### config.mk
export PLATFORM = asap7
export DESIGN_NAME = eco32f_fetch_flat
export DESIGN_NICKNAME = d
export VERILOG_FILES = /design/src/rtl/eco32f_fetch_pkg.sv /design/src/rtl/eco32f_fetch_if.sv /design/src/rtl/eco32f_fetch_skid.sv /design/src/rtl/eco32f_fetch.sv /design/src/flat_wrapper.sv
export SDC_FILE = /design/constraint.sdc
export NUM_CORES = 1
export LEC_CHECK = 0
export BUFFER_PORTS_ARGS = -buffer_cell BUFx2_ASAP7_75t_R
export CORE_MARGIN = 2
export CORE_UTILIZATION = 43
export CORNER = WC
export DETAILED_ROUTE_END_ITERATION = 8
export GPL_ROUTABILITY_DRIVEN = 0
export GPL_TIMING_DRIVEN = 0
export PLACE_DENSITY_LB_ADDON = 0.15
export REMOVE_ABC_BUFFERS = 1
export SYNTH_ARGS = -nofsm -noshare
export SYNTH_HDL_FRONTEND = slang
export SYNTH_SLANG_ARGS = --single-unit
export TNS_END_PERCENT = 10
### constraint.sdc
# times in ps, capacitances in fF
create_clock -name clk -period 1990 [get_ports clk]
set_input_delay 398 -clock clk [delete_from_list [all_inputs] [get_ports clk]]
set_output_delay 398 -clock clk [all_outputs]
set_load 0.5 [all_outputs]
### src/rtl/eco32f_fetch_pkg.sv
// Shared definitions for the eco32f fetch stage: widths, reset PC, FSM encoding,
// and the {pc, insn, fault} entry that moves through the output and skid registers.
// No logic of its own; imported by the interface, the skid buffer and the top.
package eco32f_fetch_pkg;

    localparam int ADDR_W = 32;
    localparam int INSN_W = 32;

    localparam logic [ADDR_W-1:0] RESET_PC_DEF = 32'hE000_0000;

    typedef enum logic [1:0] {
        ST_IDLE    = 2'd0,  // no request on the bus
        ST_REQ     = 2'd1,  // request for ibus_adr outstanding, response wanted
        ST_DISCARD = 2'd2,  // request outstanding, response will be dropped
        ST_HALT    = 2'd3   // bus fault delivered, waiting for a redirect
    } fetch_state_t;

    typedef struct packed {
        logic [ADDR_W-1:0] pc;
        logic [INSN_W-1:0] insn;
        logic              fault;
    } fetch_ent_t;

    // Instruction addresses are word aligned; drop the byte offset.
    function automatic logic [ADDR_W-1:0] word_align(input logic [ADDR_W-1:0] a);
        return {a[ADDR_W-1:2], 2'b00};
    endfunction

endpackage

### src/rtl/eco32f_fetch_if.sv
// Instruction bus between the fetch stage (master) and memory (slave).
// Ports: ibus_req/ibus_adr from master; ibus_ack/ibus_err/ibus_dat from slave.
// Backpressure: a request is held until ack or err; there is no abort.
interface eco32f_fetch_if;
    import eco32f_fetch_pkg::*;

    logic              ibus_req;
    logic [ADDR_W-1:0] ibus_adr;
    logic              ibus_ack;
    logic              ibus_err;
    logic [INSN_W-1:0] ibus_dat;

    modport master (
        output ibus_req,
        output ibus_adr,
        input  ibus_ack,
        input  ibus_err,
        input  ibus_dat
    );

    modport slave (
        input  ibus_req,
        input  ibus_adr,
        output ibus_ack,
        output ibus_err,
        output ibus_dat
    );
endinterface

### src/rtl/eco32f_fetch_skid.sv
// One-entry skid buffer for a fetched {pc, insn, fault} while decode is stalled.
// Ports: clear/load/unload controls, din in; full flag and dout out. Latency 1 cycle.
// Priority is clear > load > unload; a load into a full buffer overwrites it.
module eco32f_fetch_skid
    import eco32f_fetch_pkg::*;
(
    input  logic       clk,
    input  logic       rst,
    input  logic       clear,
    input  logic       load,
    input  logic       unload,
    input  fetch_ent_t din,
    output logic       full,
    output fetch_ent_t dout
);

    always_ff @(posedge clk or posedge rst) begin
        if (rst) begin
            full <= 1'b0;
            dout <= '0;
        end else if (clear) begin
            full <= 1'b0;
        end else if (load) begin
            full <= 1'b1;
            dout <= din;
        end else if (unload) begin
            full <= 1'b0;
        end
    end

endmodule

### src/rtl/eco32f_fetch.sv
// Fetch stage: owns the PC, issues one-word ibus requests, delivers {pc, insn, fault}.
// Ports: clk/rst, ibus master, stall/flush/redirect controls, if_* output register.
// Latency: ack in cycle N -> if_* in N+1. Stall holds output plus one skid entry.
module eco32f_fetch
    import eco32f_fetch_pkg::*;
#(
    parameter logic [ADDR_W-1:0] RESET_PC = RESET_PC_DEF
) (
    input  logic              clk,
    input  logic              rst,
    eco32f_fetch_if.master    ibus,
    input  logic              if_stall,
    input  logic              if_flush,
    input  logic              do_branch,
    input  logic [ADDR_W-1:0] branch_pc,
    input  logic              do_exception,
    input  logic [ADDR_W-1:0] exception_pc,
    output logic              if_valid,
    output logic [ADDR_W-1:0] if_pc,
    output logic [INSN_W-1:0] if_insn,
    output logic              if_exc_ibus_fault
);

    fetch_state_t      state, state_n;
    logic [ADDR_W-1:0] pc, pc_n;
    logic [ADDR_W-1:0] adr;

    logic              redirect;
    logic [ADDR_W-1:0] target;
    logic              bus_done;
    logic              resp_keep;
    fetch_ent_t        resp_ent;

    logic              skid_full;
    logic              skid_load;
    logic              skid_unload;
    logic              skid_clear;
    fetch_ent_t        skid_ent;
    logic              out_busy;

    assign redirect  = do_exception | do_branch;
    assign target    = word_align(do_exception ? exception_pc : branch_pc);
    assign bus_done  = ibus.ibus_ack | ibus.ibus_err;
    // A response is only kept in REQ and only if no redirect kills it this cycle.
    assign resp_keep = (state == ST_REQ) && bus_done && !redirect;

    // err wins over ack: a faulting fetch carries a zero instruction word.
    assign resp_ent.pc    = adr;
    assign resp_ent.insn  = ibus.ibus_err ? '0 : ibus.ibus_dat;
    assign resp_ent.fault = ibus.ibus_err;

    // A flush frees the output register in the same cycle.
    assign out_busy    = if_valid && !if_flush;
    assign skid_clear  = redirect | if_flush;
    assign skid_load   = resp_keep && if_stall && out_busy;
    assign skid_unload = !if_stall && skid_full;

    assign ibus.ibus_req = (state == ST_REQ) || (state == ST_DISCARD);
    assign ibus.ibus_adr = adr;

    // Wherever the FSM would pass through IDLE with nothing blocking a new fetch,
    // it goes straight to REQ, so the next request is on the bus one cycle after
    // a redirect or a discarded response rather than two.
    always_comb begin
        state_n = state;
        pc_n    = pc;
        unique case (state)
            ST_IDLE: begin
                if (redirect) begin
                    pc_n    = target;
                    state_n = if_stall ? ST_IDLE : ST_REQ;
                end else if (!if_stall && !skid_full) begin
                    state_n = ST_REQ;
                end
            end
            ST_REQ: begin
                if (redirect) begin
                    pc_n    = target;
                    // Without a response the bus cannot abort: keep req up, drop later.
                    if (bus_done) state_n = if_stall ? ST_IDLE : ST_REQ;
                    else          state_n = ST_DISCARD;
                end else if (bus_done) begin
                    pc_n = pc + 32'd4;  // wraps FFFF_FFFC -> 0
                    if (ibus.ibus_err)                state_n = ST_HALT;
                    else if (!if_stall && !skid_load) state_n = ST_REQ;
                    else                              state_n = ST_IDLE;
                end
            end
            ST_DISCARD: begin
                if (redirect) pc_n = target;
                if (bus_done) state_n = if_stall ? ST_IDLE : ST_REQ;
            end
            ST_HALT: begin
                if (redirect) begin
                    pc_n    = target;
                    state_n = if_stall ? ST_IDLE : ST_REQ;
                end
            end
            default: state_n = ST_IDLE;
        endcase
    end

    always_ff @(posedge clk or posedge rst) begin
        if (rst) begin
            state <= ST_IDLE;
            pc    <= RESET_PC;
            adr   <= RESET_PC;
        end else begin
            state <= state_n;
            pc    <= pc_n;
            // The bus address only moves when a new request starts; in DISCARD it
            // stays on the abandoned request while pc already holds the target.
            if (state_n == ST_REQ) adr <= pc_n;
        end
    end

    // Output register: skid entry first (older), then a fresh response.
    always_ff @(posedge clk or posedge rst) begin
        if (rst) begin
            if_valid          <= 1'b0;
            if_pc             <= '0;
            if_insn           <= '0;
            if_exc_ibus_fault <= 1'b0;
        end else if (redirect) begin
            if_valid <= 1'b0;
        end else if (!if_stall && skid_full && !if_flush) begin
            if_valid          <= 1'b1;
            if_pc             <= skid_ent.pc;
            if_insn           <= skid_ent.insn;
            if_exc_ibus_fault <= skid_ent.fault;
        end else if (resp_keep && (!if_stall || !out_busy)) begin
            // A response arriving with a flush is newer than what was flushed
            // and pc has already moved past it, so it is kept.
            if_valid          <= 1'b1;
            if_pc             <= resp_ent.pc;
            if_insn           <= resp_ent.insn;
            if_exc_ibus_fault <= resp_ent.fault;
        end else if (!if_stall || if_flush) begin
            if_valid <= 1'b0;
        end
    end

    eco32f_fetch_skid u_skid (
        .clk    (clk),
        .rst    (rst),
        .clear  (skid_clear),
        .load   (skid_load),
        .unload (skid_unload),
        .din    (resp_ent),
        .full   (skid_full),
        .dout   (skid_ent)
    );

endmodule

### src/flat_wrapper.sv
// flat-port wrapper written by rule: the top's interface ports become plain ports
module eco32f_fetch_flat import eco32f_fetch_pkg::*;
#(
    parameter logic [ADDR_W-1:0] RESET_PC = RESET_PC_DEF
)
  (clk, rst, if_stall, if_flush, do_branch, branch_pc, do_exception, exception_pc, if_valid, if_pc, if_insn, if_exc_ibus_fault, ibus_ibus_req, ibus_ibus_adr, ibus_ibus_ack, ibus_ibus_err, ibus_ibus_dat);
  eco32f_fetch_if ibus_i ();
  input  logic clk;
  input  logic rst;
  input  logic if_stall;
  input  logic if_flush;
  input  logic do_branch;
  input  logic [ADDR_W-1:0] branch_pc;
  input  logic do_exception;
  input  logic [ADDR_W-1:0] exception_pc;
  output logic if_valid;
  output logic [ADDR_W-1:0] if_pc;
  output logic [INSN_W-1:0] if_insn;
  output logic if_exc_ibus_fault;
  output wire logic [$bits(ibus_i.ibus_req)-1:0] ibus_ibus_req;
  output wire logic [$bits(ibus_i.ibus_adr)-1:0] ibus_ibus_adr;
  input wire logic [$bits(ibus_i.ibus_ack)-1:0] ibus_ibus_ack;
  input wire logic [$bits(ibus_i.ibus_err)-1:0] ibus_ibus_err;
  input wire logic [$bits(ibus_i.ibus_dat)-1:0] ibus_ibus_dat;
  assign ibus_ibus_req = ibus_i.ibus_req;
  assign ibus_ibus_adr = ibus_i.ibus_adr;
  assign ibus_i.ibus_ack = ibus_ibus_ack;
  assign ibus_i.ibus_err = ibus_ibus_err;
  assign ibus_i.ibus_dat = ibus_ibus_dat;
  eco32f_fetch #(.RESET_PC(RESET_PC)) u_core (.clk(clk), .rst(rst), .ibus(ibus_i), .if_stall(if_stall), .if_flush(if_flush), .do_branch(do_branch), .branch_pc(branch_pc), .do_exception(do_exception), .exception_pc(exception_pc), .if_valid(if_valid), .if_pc(if_pc), .if_insn(if_insn), .if_exc_ibus_fault(if_exc_ibus_fault));
endmodule
==> results.md <==
- Status: complete, no violations
- CTS sink cnt: 198
- Required time worst endpoint: 2078 ps
- Hold crit path type: flip-flop to flip-flop
- First-pass DRT Iterations: 4
- Share of cells above drive strength 1: 34.4%
- FFs w/ async S/R, synth: 100%
- Peak supply drop: 0.644 mV
- Yosys cell types: 33
- Die W: 22.6 um
- Worst-margin pin slew: 262 ps
- Routed wl M3: 1.72 mm
- Slew margin rel.: 18.1%
- # DRC: 0
- Post-Route Utilization: 53.4%
- Final WS setup: 997 ps
- R2R setup slack: 1329 ps
- Tcrit/Tclk final: 49.9%
- CTS-repair resized insts: 0
- Max_cap viols: 0
- Post-layout instance area: 182 sq um
- Sequential share of the synthesized area: 50.5%
- Wirelength per Cell: 2.43 um
- Hold buffers post-CTS: 0
- Yosys top cell by area: DFFASRHQNx1
- Minimum hold slack: 79.7 ps
- Initial Utilization: 43.7%
- M2 WL: 1.42 mm
- Die Height: 22.6 um
- Arr. time, crit path: 1081 ps
- Dpl cell area: 176 sq um
- Crit. End Element: flip-flop
- NetSw: 0.0000981 W
- P&R area growth vs syn: 22.1%
- Dpl cells: 1494
- Clk_skew: 8.52 ps
- Post-synth top area share: 50.5%
- Critical path class: input port to flip-flop
- Total gr overflow: 0
- DRT Wirelength: 3.71 mm
- Largest net degree at the start of global routing: 40
- Syn Std Cell Area: 149 sq um
- Sequential Power Share: 44.7%
- Ys flop type: DFFASRHQNx1
- M4 WL post-DR: 409 um
- Pwr/cell area: 1780 nW/um^2
- Hpwl dp: 2.81 mm
- Clk Latency, worst-skew pair: 128 ps
- Root buffer cell: BUFx4
- Clk pwr share: 22.4%
- Internal power: 0.000222 W
- Fin. max-slew vios: 0
- Final Hold Fails: 0
- Max Root-Sink Buffers: 2
- Fmax achieved: 1.01 GHz
- Startpoint types: input port
- Switching share of power: 30.4%
- GRT Util Overall: 8.68%
- Min Tclk post-route: 993 ps
- RSZ-0062 raised after global routing: no
- YS warnings: 1
- Ant. Diodes: 0
- Vias per cell: 7.14
- I/O pins: 203
- Fin nets: 1481
- H-tree Lvls: 4
- Rows: 68
- Cts bufs inserted: 17
- TritonCTS clock tree: done
- Mapped Cells: 1020
- DR iter-0 viols: 242
- Combinational share of power: 32.9%
- Synth top area cells: DFFASRHQNx1 (50%), OA211x2 (5.6%), OR3x1 (5.1%), NAND2x1 (5.0%), BUFx2 (4.7%)
- Post-route ant nets: 0
- Setup slack after placement: 883 ps
- Syn avg cell area: 0.146 sq um
- Setup violators final: 0
- Die area: 511 sq um
- Finished Layout Cells: 1526
- Vias: 10900
- Synth Register Bits: 198
- First-pass GRT wire length: 5.62 mm
- P_leak: 1860 nW
- PortBufs: 198
- Core Area: 340 sq um
- Worst-path clk slew: 26 ps
- Setup Fix Bufs, Post-CTS: 0
- Critical path peak fanout: 27
- Vias in the first global route: 9677
## sequential cells by signal, summed over array words and instances (netlist names)
signal                    flops
u_core.u_skid.dout           65
u_core.ibus.ibus_adr         32
u_core.if_insn               32
u_core.if_pc                 32
u_core.pc                    32
u_core.state                  2
u_core.if_exc_ibus_fault      1
u_core.if_valid               1
u_core.u_skid.full            1
## kinds of logic after synthesis
family	synth area share, %
compound gates	21.6
xor+xnor	2.26
buf+inv	9.79
flops	50.5
other cells	0.0294
simple gates	15.8
## cells in the final DEF (no fill, tap or decap), types with 2 or more instances in the layout
cell / Yosys / routed
OR4x1: 26 / 26
OAI21x1: 36 / 36
XOR2x2: 16 / 16
AO222x2: 9 / 9
AO221x1: 3 / 3
BUFx2: 96 / 200
OR3x1: 86 / 86
XNOR2x2: 5 / 5
OR4x2: 2 / 2
INVx3: 0 / 2
BUFx6f: 2 / 41
AO21x1: 66 / 65
INVx4: 0 / 3
AO22x1: 5 / 5
BUFx16f: 0 / 6
OA211x2: 72 / 72
OA222x2: 9 / 9
BUFx8: 0 / 6
AND3x1: 8 / 8
AOI21x1: 34 / 34
OA22x2: 3 / 3
NOR3x1: 4 / 4
DFFASRHQNx1: 198 / 198
NOR2x1: 8 / 8
OR5x1: 5 / 5
OR2x2: 4 / 4
OA21x2: 48 / 48
INVx1: 148 / 147
TIEHIx1: 1 / 198
AND2x2: 27 / 27
BUFx10: 0 / 19
NAND2x1: 85 / 85
## power groups by stage
stage                logic, W  clock network (W)  registers (W)
detailed placement   0.000107                  0       0.000146
global placement     0.000105                  0       0.000148
finish               0.000106          0.0000722       0.000144
floorplan           0.0000656                  0       0.000145
global route         0.000114          0.0000762       0.000146
CTS                  0.000108          0.0000733       0.000144
## synthesized netlist by cell type, types with 2 or more instances
master / count
XNOR2x2: 5
OR2x2: 4
OR4x1: 26
OR3x1: 86
BUFx3: 9
AOI21x1: 34
AND3x1: 8
OA211x2: 72
NAND2x1: 85
INVx1: 148
BUFx6f: 2
OA22x2: 3
OR4x2: 2
OA222x2: 9
BUFx2: 96
OA21x2: 48
XOR2x2: 16
OR5x1: 5
AND2x2: 27
AO222x2: 9
AO221x1: 3
DFFASRHQNx1: 198
OAI21x1: 36
AO21x1: 66
NOR3x1: 4
AO22x1: 5
NOR2x1: 8
## final timing paths
kind	from	end	cells after the start
setup / recovery	do_exception	u_core.ibus.ibus_adr[21]	8
setup reg to reg	u_core.state[1]	u_core.u_skid.dout[35]	10
hold reg to reg	u_core.u_skid.dout[9]	u_core.u_skid.dout[9]	1
max in group asynchronous	rst	u_core.ibus.ibus_adr[30]	4
hold / removal	u_core.u_skid.dout[9]	u_core.u_skid.dout[9]	1
min in group asynchronous	rst	u_core.u_skid.dout[3]	2
## critical path, stage by stage
cell and delay [ps]:
BUFx2 80, INVx1 138, AO32x1 73, AO22x1 46, AO21x2 75, BUFx10 63, INVx1 115, AO21x1 55
## layout make-up
cell class                 instances  area [sq um]
tie                              198          8.66
clock inverter                     5         0.423
clock buffer                      27          4.84
inverter                         148          6.52
fill                            1796           159
sequential                       198          75.1
multi-input combinational        566          59.1
tap                              136          3.97
timing repair buffer             248          23.0
## metrics by stage
| step | TNS (ps) | total power [W] |
|---|---|---|
| final | 0 | 0.000322 |
| after global routing | 0 | 0.000336 |
| after CTS | 0 | 0.000326 |
| after detailed placement | 0 | 0.000254 |
| after global placement | -365 | 0.000253 |
| after floorplan | 0 | 0.000211 |
## metal layers
layer  global-route usage, %  part of all wire (%)
M6                         0                     0
M2                      19.9                    38
M4                      3.77                    11
M5                      2.77                   4.3
M7                         0                     0
M3                      16.3                    46
(Power assumes the default switching activity.)
